`src/rtl/issue_unit.sv`:
```
`default_nettype none
// +------------------------------------------------------------------------+
// | Module   : issue_unit                                                  |
// | Purpose  : Same-cycle issue grants for int/ls/mult/div queues with a   |
// |            shift-register reservation of future CDB ownership.         |
// | Revision : 1.0                                                         |
// +------------------------------------------------------------------------+
module issue_unit #(
    parameter int MULT_LAT = 4,
    parameter int DIV_LAT  = 7
) (
    input  logic       clk,
    input  logic       reset,
    input  logic       int_ready,
    output logic       int_issue,
    input  logic       mult_ready,
    output logic       mult_issue,
    input  logic       div_ready,
    output logic       div_issue,
    input  logic       ls_ready,
    input  logic       lsbuf_full,
    output logic       ls_issue,
    output logic [2:0] cdb_sel,
    output logic       div_busy
);

    localparam logic [1:0] c_OWN_NONE = 2'd0;
    localparam logic [1:0] c_OWN_INT  = 2'd1;
    localparam logic [1:0] c_OWN_MULT = 2'd2;
    localparam logic [1:0] c_OWN_DIV  = 2'd3;
    localparam logic [3:0] c_DIV_LOAD = 4'(DIV_LAT - 1);

    // r_slot[k] names the CDB owner k cycles from now
    logic [1:0] r_slot [DIV_LAT];
    logic [1:0] w_slot_nxt [DIV_LAT];
    logic [3:0] r_div_cnt;
    logic       w_int_issue;
    logic       w_mult_issue;
    logic       w_div_issue;
    logic       w_ls_issue;

    assign div_busy = (r_div_cnt != 4'd0);

    // Distinct latencies mean same-cycle grants never target the same slot
    assign w_int_issue  = reset & int_ready  & (r_slot[1] == c_OWN_NONE);
    assign w_mult_issue = reset & mult_ready & (r_slot[MULT_LAT] == c_OWN_NONE);
    assign w_div_issue  = reset & div_ready  & ~div_busy;
    assign w_ls_issue   = reset & ls_ready   & ~lsbuf_full;

    assign int_issue  = w_int_issue;
    assign mult_issue = w_mult_issue;
    assign div_issue  = w_div_issue;
    assign ls_issue   = w_ls_issue;

    always_comb begin
        cdb_sel = 3'b000;
        case (r_slot[0])
            c_OWN_INT:  cdb_sel = 3'b001;
            c_OWN_MULT: cdb_sel = 3'b010;
            c_OWN_DIV:  cdb_sel = 3'b100;
            default:    cdb_sel = 3'b000;
        endcase
    end

    always_comb begin
        for (int k = 0; k < DIV_LAT - 1; k++) begin
            w_slot_nxt[k] = r_slot[k + 1];
        end
        w_slot_nxt[DIV_LAT - 1] = c_OWN_NONE;
        if (w_int_issue) begin
            w_slot_nxt[0] = c_OWN_INT;
        end
        if (w_mult_issue) begin
            w_slot_nxt[MULT_LAT - 1] = c_OWN_MULT;
        end
        if (w_div_issue) begin
            w_slot_nxt[DIV_LAT - 1] = c_OWN_DIV;
        end
    end

    always_ff @(posedge clk) begin
        if (!reset) begin
            for (int k = 0; k < DIV_LAT; k++) begin
                r_slot[k] <= c_OWN_NONE;
            end
            r_div_cnt <= 4'd0;
        end else begin
            for (int k = 0; k < DIV_LAT; k++) begin
                r_slot[k] <= w_slot_nxt[k];
            end
            if (w_div_issue) begin
                r_div_cnt <= c_DIV_LOAD;
            end else if (r_div_cnt != 4'd0) begin
                r_div_cnt <= r_div_cnt - 4'd1;
            end
        end
    end

endmodule
`default_nettype wire

```
`config.mk`:
```
export PLATFORM = asap7
export DESIGN_NAME = issue_unit
export DESIGN_NICKNAME = d
export VERILOG_FILES = /design/src/rtl/issue_unit.sv
export SDC_FILE = /design/constraint.sdc
export NUM_CORES = 1
export LEC_CHECK = 0
export BUFFER_PORTS_ARGS = -buffer_cell BUFx4_ASAP7_75t_R
export CORE_AREA = 1 1 5.1 5.3
export CORNER = TC
export CTS_BUF_LIST = BUFx16f_ASAP7_75t_R
export CTS_CLUSTER_DIAMETER = 25
export DETAILED_ROUTE_END_ITERATION = 8
export DIE_AREA = 0 0 6.1 6.3
export PLACE_DENSITY = 0.79
export SETUP_SLACK_MARGIN = 20.0
export SLEW_MARGIN = 0
export SYNTH_ARGS = -nofsm -noshare
export SYNTH_HDL_FRONTEND = slang
export SYNTH_SLANG_ARGS = --single-unit
export TNS_END_PERCENT = 30
```
`constraint.sdc`:
```
# times in ps, capacitances in fF
create_clock -name clk -period 200 [get_ports clk]
set_input_delay 10 -clock clk [delete_from_list [all_inputs] [get_ports clk]]
set_output_delay 10 -clock clk [all_outputs]
set_load 1 [all_outputs]
```
==> impl_metrics.toml, run 1 <==
[grt]
grt_max_degree = 11
grt_first_pass_wirelength_um = 196
grt_pass1_vias = 488
overflow = 0
grtUsageTotal_pct = 4.43

[cells_and_area]
drive_gt1_share_pct = 47.3
antenna_cells = 0
area_growth_pct = 49.4
nets = 82
final_area_um2 = 11.4

[detailed_routing]
wirelength_um = 119
routed-wl-m4_um = 18
drc_errors = 0
wl_per_cell_um = 1.14
vias = 470
wl_m2_um = 44
wl_m3_um = 50
ant_nets = 0
drt_iter0_drc = 5
first_pass_iters = 2
viasPerCell = 4.52
highest_layer = "M5"

[clock_network]
clock-sinks = 15
clk_latency_ps = 36
clk_pin_slew_ps = 9
htreeDepth = 1
cts_root_buffer = "BUFx16f"
cts_tree = "built"
clock_path_buffers = 2
cts_made_buffers = 3
postCtsHoldBufs = 0

[floorplanning]
ioPinCount = 15
fp-row-count = 15
chipWidth_um = 6.10
initial_core_util_pct = 46.6
die_area_um2 = 38.4
die_h_um = 6.30
core-area_um2 = 16.4

[power]
power_leakage_nw = 10.6
powerDensity_nw_per_um2 = 24500
ir_worst_vdd_mv = 6.63
power_w = 0.000280

[worst_setup_path]
arrival_ps = 192
cp_max_fo = 2
start_kind = "register"
critPathKind = "register to output pin"
end_kind = "output pin"
crit_required_ps = 190

[synthesis]
syn_nets = 59
seq_area_frac_synth_pct = 57.3
ys_warn_count = 1
avgSynthCellArea_um2 = 0.147
synth_cell_types = 15
synth_area_um2 = 7.64
syn_inst = 52
synth_seq_cells = 15

[timing]
skew_ps = 1.03
setup_ws_ps = -2.37
max_slew_margin_pct = 83.7
max_freq_mhz = 4940
final_max_slew_viol_count = 0
fin_crit_ps = 202
rsz0062_at_grt = "yes"
whs_ps = 5.64
tns_ps = -2.37
worst_pin_slew_ps = 52.2
final.period_utilization_pct = 101
setup_viol = 1
hold_viol_final = 0

[place]
port_buffers = 14
gp_congestion = 0.480
hpwlAfterDp_um = 81.7
placed_area_um2 = 9.86

[flow_run]
cap_viol_max_count = 0

[outcome]
violations = "negative setup slack"
outcome = "complete, but fails checks"

[min_path]
hold_path.class = "primary input to register"
[synth_stat cells]
cell type	number	share of area (%)
DFFHQNx1	15	57
OA21x2	4	5.3
AND4x1	1	1.3
OA211x2	2	3.1
INVx1	6	3.4
AOI211x1	1	2.3
AOI21x1	1	1.5
AND2x2	2	2.3
NAND2x1	2	2.3
NOR2x1	11	13
AND3x1	3	3.4
AND3x2	1	1.3
INVx2	1	0.76
BUFx3	1	1.1
AND2x4	1	1.9
[timing repair]
action                                  CTS  global route
setup buffers                             4             1
pin swaps                                 2             0
endpoints found under the setup margin    2             2
gates resized for setup                   5             0
[cell type report]
type | instances | area [µm²]
fillers | 77 | 4.99
clock buffers | 3 | 0.962
well taps | 30 | 0.875
multi-input cells | 29 | 2.86
repair buffers | 19 | 1.95
flip-flops and latches | 15 | 4.37
clock inverters | 1 | 0.0583
inverters | 7 | 0.335
[per-stage QoR]
stage          setup WS [ps]  util [%]  cells
2_1_floorplan           38.0         -     52
3_3_place_gp            23.5      60.1     95
3_5_place_dp            21.1      60.1     95
4_1_cts                -1.48      69.1    103
5_1_grt                -6.53      69.6    104
6_report               -2.37      69.6    104
[cells by family after synthesis]
logic type | share of synthesized area [%]
AO/OA/AOI/OAI | 12.2
buffers and inverters | 5.34
flip-flops | 57.3
AND/OR/NAND/NOR | 25.2
[power breakdown]
part	internal [W]	switching, W
clock network	0.000105	0.0000378
logic	0.0000242	0.0000137
registers	0.0000962	0.00000344
[state kept, by name, indices dropped and copies added (netlist names)]
name / count
r_div_cnt: 4
r_slot: 11
[cell usage in the layout, fill, tap and decap left out]
master / n
AND4x1: 1
AOI21x1: 1
NAND2x1: 2
AND3x1: 3
AND2x4: 1
AOI211x1: 1
NOR2x1: 11
BUFx3: 5
INVx2: 3
DFFHQNx1: 15
OA211x2: 2
OA21x2: 4
BUFx16f: 3
AND3x2: 1
BUFx6f: 2
INVx1: 5
BUFx4: 12
AND2x2: 2
[critical path, cell delays in order (launching register included)]
cell and delay (ps):
DFFHQNx1 55, AND2x4 23, AND3x1 27, AND3x2 33, BUFx6f 18
[metal layers]
metal  GRT usage, %  vias to the layer above
M1                -                      208
M2             7.72                      227
M3             7.49                       26
M4             3.10                        9
M5             3.92                        0
M6                0                        0
M7                0                        -
[path summary, 6_finish.rpt]
check	start	end	slack [ps]	depth (start not counted)
hold / removal	int_ready	r_slot[0][0]	6	3
setup / recovery	r_div_cnt[1]	div_issue	-2	4
hold reg to reg	r_slot[2][0]	r_slot[1][0]	49	1
setup reg to reg	r_div_cnt[0]	r_div_cnt[2]	37	4
Power figures use the tool's default switching activity.
==> run 2: changes to the inputs <==
SETUP_SLACK_MARGIN = 10.0   (was 20.0)
SKIP_LAST_GASP = 1   (was default)
==> impl_metrics.toml, run 2 (synthesized netlist as in run 1, its figures left out) <==
[outcome]
outcome = "complete, but fails checks"
violations = "negative setup slack"

[timing]
max_freq_mhz = 4940
max_slew_margin_pct = 83.7
rsz0062_at_grt = "yes"
setup_viol = 2
skew_ps = 0.879
setup_ws_ps = -2.31
fin_crit_ps = 202
worst_pin_slew_ps = 52.3
final.period_utilization_pct = 101
hold_viol_final = 0
final_max_slew_viol_count = 0

[min_path]
hold_path.class = "primary input to register"
min_from = "int_ready"
hold_end = "r_slot[0][0]"
holdPathStages = 3

[clock_network]
htreeDepth = 1
clock_path_buffers = 2
clock-sinks = 15
clk_latency_ps = 36
cts_tree = "built"
clk_pin_slew_ps = 9
cts_made_buffers = 3
cts_root_buffer = "BUFx16f"

[cells_and_area]
fin_util_pct = 69.3
drive_gt1_share_pct = 47.3
largest_reg_flops = 11
antenna_cells = 0
nets = 82
final_area_um2 = 11.4
layout_commonest_cell = "DFFHQNx1"
area_growth_pct = 48.9
reg_top3 = "r_slot x11, r_div_cnt x4"
top_register = "r_slot"
mostFrequentLayoutCells = "DFFHQNx1, BUFx4, NOR2x1"
nFillCells = 77

[detailed_routing]
viasPerCell = 4.56
drc_errors = 0
first_pass_iters = 2
wirelength_um = 119
wl_per_cell_um = 1.14
ant_nets = 0
drt_iter0_drc = 5
vias = 474

[worst_setup_path]
start_kind = "register"
critPathKind = "register to output pin"
end_kind = "output pin"
reg2reg_depth = 4
arrival_ps = 192
reg2reg_to = "r_div_cnt[2]"
reg2reg_slack_ps = 37
crit_required_ps = 190
cp_max_fo = 2
rr_startpoint = "r_div_cnt[1]"

[place]
gp_congestion = 0.480
hpwlAfterDp_um = 81.7
placed_area_um2 = 9.86
port_buffers = 14

[grt]
grt_first_pass_wirelength_um = 196
grtUsageTotal_pct = 4.43
overflow = 0
grt_pass1_vias = 489
grt_max_degree = 11

[floorplanning]
initial_core_util_pct = 46.6
die_area_um2 = 38.4
fp-row-count = 15
chipWidth_um = 6.10
core-area_um2 = 16.4
die_h_um = 6.30
ioPinCount = 15

[power]
powerDensity_nw_per_um2 = 24500
power_leakage_nw = 10.5
ir_worst_vdd_mv = 6.62

[flow_run]
cap_viol_max_count = 0
-- run 2: cell types whose count changed in the layout (fill, tap and decap cells not counted) --
cell,previous run,this run
BUFx6f,2,1
BUFx4,12,13
-- run 2: final cells by class --
| cell class | count | area (µm²) | area share [%] |
|---|---|---|---|
| flip-flops and latches | 15 | 4.37 | 38.5 |
| multi-input cells | 29 | 2.86 | 25.1 |
| repair buffers | 19 | 1.91 | 16.8 |
| clock buffers | 3 | 0.962 | 8.46 |
| well taps | 30 | 0.875 | 7.69 |
| inverters | 7 | 0.335 | 2.95 |
| clock inverters | 1 | 0.0583 | 0.513 |
-- run 2: per-stage QoR --
step	power (W)	cells	hold slack, ps	TNS, ps	setup WS, ps
after floorplan	0.000120	52	16.4	0	38.0
after global placement	0.000130	95	41.9	0	23.5
after detailed placement	0.000130	95	42.3	0	21.1
after CTS	0.000278	103	5.61	-2.63	-1.48
after global routing	0.000285	104	5.72	-13.0	-6.57
final	0.000279	104	5.90	-3.61	-2.31
-- run 2: layer usage --
| layer | wire length (µm) | vias to the layer above | share of wire, % | global-route usage, % |
|---|---|---|---|---|
| M3 | 50 | 28 | 42 | 7.49 |
| M1 | - | 208 | - | - |
| M7 | 0 | - | 0 | 0 |
| M5 | 6 | 0 | 5.0 | 3.92 |
| M6 | 0 | 0 | 0 | 0 |
| M2 | 44 | 232 | 37 | 7.72 |
| M4 | 18 | 6 | 15 | 3.10 |
-- run 2: critical path, stage by stage, from the launching register on --
cell      delay [ps]
DFFHQNx1          55
AND2x4            23
AND3x1            27
AND3x2            33
BUFx6f            18
-- run 2: timing repair --
| action | 4_1_cts | 5_1_grt |
|---|---|---|
| hold buffers | 0 | 0 |
| pin swaps | 2 | 1 |
| setup buffers | 4 | 1 |
| gates resized for setup | 2 | 1 |
| endpoints found under the setup margin | 2 | 2 |
| cloned | 0 | 0 |
-- run 2: worst max path at each step --
stage	start	endpoint	slack [ps]	depth (start not counted)
2_1_floorplan	r_div_cnt[0]	r_slot[6][0]	38	3
3_3_place_gp	r_div_cnt[0]	div_issue	24	4
3_5_place_dp	r_div_cnt[0]	div_issue	21	4
4_1_cts	r_div_cnt[1]	div_issue	-1	4
5_1_grt	r_div_cnt[0]	div_issue	-7	4
6_report	r_div_cnt[0]	div_issue	-2	4
-- run 2: where the power goes --
group          internal (W)  switching [W]
logic             0.0000232      0.0000133
registers         0.0000962     0.00000344
clock network      0.000105      0.0000378
==> run 3: changes to the inputs <==
PLACE_DENSITY = 0.77   (was 0.79)
==> impl_metrics.toml, run 3 (synthesized netlist as in run 1, its figures left out) <==
[place]
hpwlAfterDp_um = 80
dp.cells = 95
port_buffers = 14
gp_congestion = 0.485

[detailed_routing]
first_pass_iters = 2
wl_per_cell_um = 1.13
wirelength_um = 116
viasPerCell = 4.61
ant_nets = 0
vias = 475
drt_iter0_drc = 11
drc_errors = 0

[cells_and_area]
largest_reg_flops = 11
fin_util_pct = 68.7
top_register = "r_slot"
layout_commonest_cell = "DFFHQNx1"
mostFrequentLayoutCells = "DFFHQNx1, BUFx4, NOR2x1"
drive_gt1_share_pct = 45.2
area_growth_pct = 47.5
stdcell_count = 103
antenna_cells = 0
reg_top3 = "r_slot x11, r_div_cnt x4"
nets = 81

[worst_setup_path]
reg2reg_depth = 4
reg2reg_to = "r_div_cnt[2]"
rr_startpoint = "r_div_cnt[1]"
end_kind = "output pin"
crit_required_ps = 190
critPathKind = "register to output pin"
arrival_ps = 192
crit_end = "div_issue"
critPathLaunch = "r_div_cnt[0]"
cp_max_fo = 2
start_kind = "register"
reg2reg_slack_ps = 36

[power]
ir_worst_vdd_mv = 6.76
powerDensity_nw_per_um2 = 24500
power_w = 0.000276
power_leakage_nw = 10.3

[grt]
grt_use_m4_pct = 2.98
busiest_layer = "M2"
gr-usage-m2_pct = 7.54
grt_max_degree = 11
grt_pass1_vias = 474
grtUsageTotal_pct = 4.30
overflow = 0
grt_util_m3_pct = 6.92
grt_first_pass_wirelength_um = 188

[floorplanning]
chipWidth_um = 6.10
core-area_um2 = 16.4
die_area_um2 = 38.4
fp-row-count = 15
ioPinCount = 15
die_h_um = 6.30
initial_core_util_pct = 46.6

[timing]
final.period_utilization_pct = 101
setup_ws_ps = -1.53
final_max_slew_viol_count = 0
worst_pin_slew_ps = 51.5
rsz0062_at_grt = "yes"
max_freq_mhz = 4960
max_slew_margin_pct = 83.9
fin_crit_ps = 202
hold_viol_final = 0
setup_viol = 1
skew_ps = 1.05

[clock_network]
clock_path_buffers = 2
clock-sinks = 15
cts_made_buffers = 3
clk_pin_slew_ps = 9
postCtsHoldBufs = 0
htreeDepth = 1
cts_tree = "built"
cts_root_buffer = "BUFx16f"
clk_latency_ps = 36

[outcome]
outcome = "complete, but fails checks"
violations = "negative setup slack"

[min_path]
hold_path.class = "primary input to register"

[flow_run]
cap_viol_max_count = 0
==> run 3: worst min path at each step <==
stage / from / endpoint / slack (ps) / cells after the start
2_1_floorplan: div_ready / r_slot[6][0] / 16 / 1
3_3_place_gp: div_ready / r_slot[6][0] / 42 / 2
3_5_place_dp: div_ready / r_slot[6][0] / 42 / 2
4_1_cts: int_ready / r_slot[0][0] / 5 / 3
5_1_grt: int_ready / r_slot[0][0] / 6 / 3
6_report: int_ready / r_slot[0][0] / 6 / 3
==> run 3: metrics by stage <==
step,area [µm²],TNS (ps),setup slack [ps],hold slack [ps]
after floorplan,7.64,0,38.0,16.4
after global placement,9.86,0,23.5,42.0
after detailed placement,9.86,0,21.5,42.3
after CTS,11.2,-1.61,-1.61,4.97
after global routing,11.3,-5.74,-5.74,5.65
final,11.3,-1.53,-1.53,5.82
==> run 3: final cells by class <==
cell class                 instances  area [µm²]
inverter                           7       0.321
clock inverter                     1      0.0583
sequential                        15        4.37
timing repair buffer              18        1.82
clock buffer                       3       0.962
tap                               30       0.875
multi-input combinational         29        2.86
fill                              89        5.13
==> run 3: what timing repair did <==
action,4_1_cts,5_1_grt
endpoints found under the setup margin,2,2
pin swaps,2,1
setup buffers,3,1
gates cloned,0,0
gates resized for setup,2,0
==> run 3: routing by layer <==
layer,routed length [µm],up-vias
M1,-,206
M4,17,4
M6,0,0
M5,5,0
M3,45,25
M2,46,240
M7,0,-
==> run 3: power by group <==
| group | leakage (nW) | switching (W) | internal [W] |
|---|---|---|---|
| logic | 5.41 | 0.0000125 | 0.0000214 |
| clock network | 1.59 | 0.0000377 | 0.000105 |
| registers | 3.34 | 0.00000339 | 0.0000962 |
| total | 10.3 | 0.0000535 | 0.000223 |
==> run 3: critical path, cell delays in order, from the launching register on <==
cell and delay (ps):
DFFHQNx1 55, AND2x4 23, AND3x1 27, AND3x2 33
BUFx6f 17
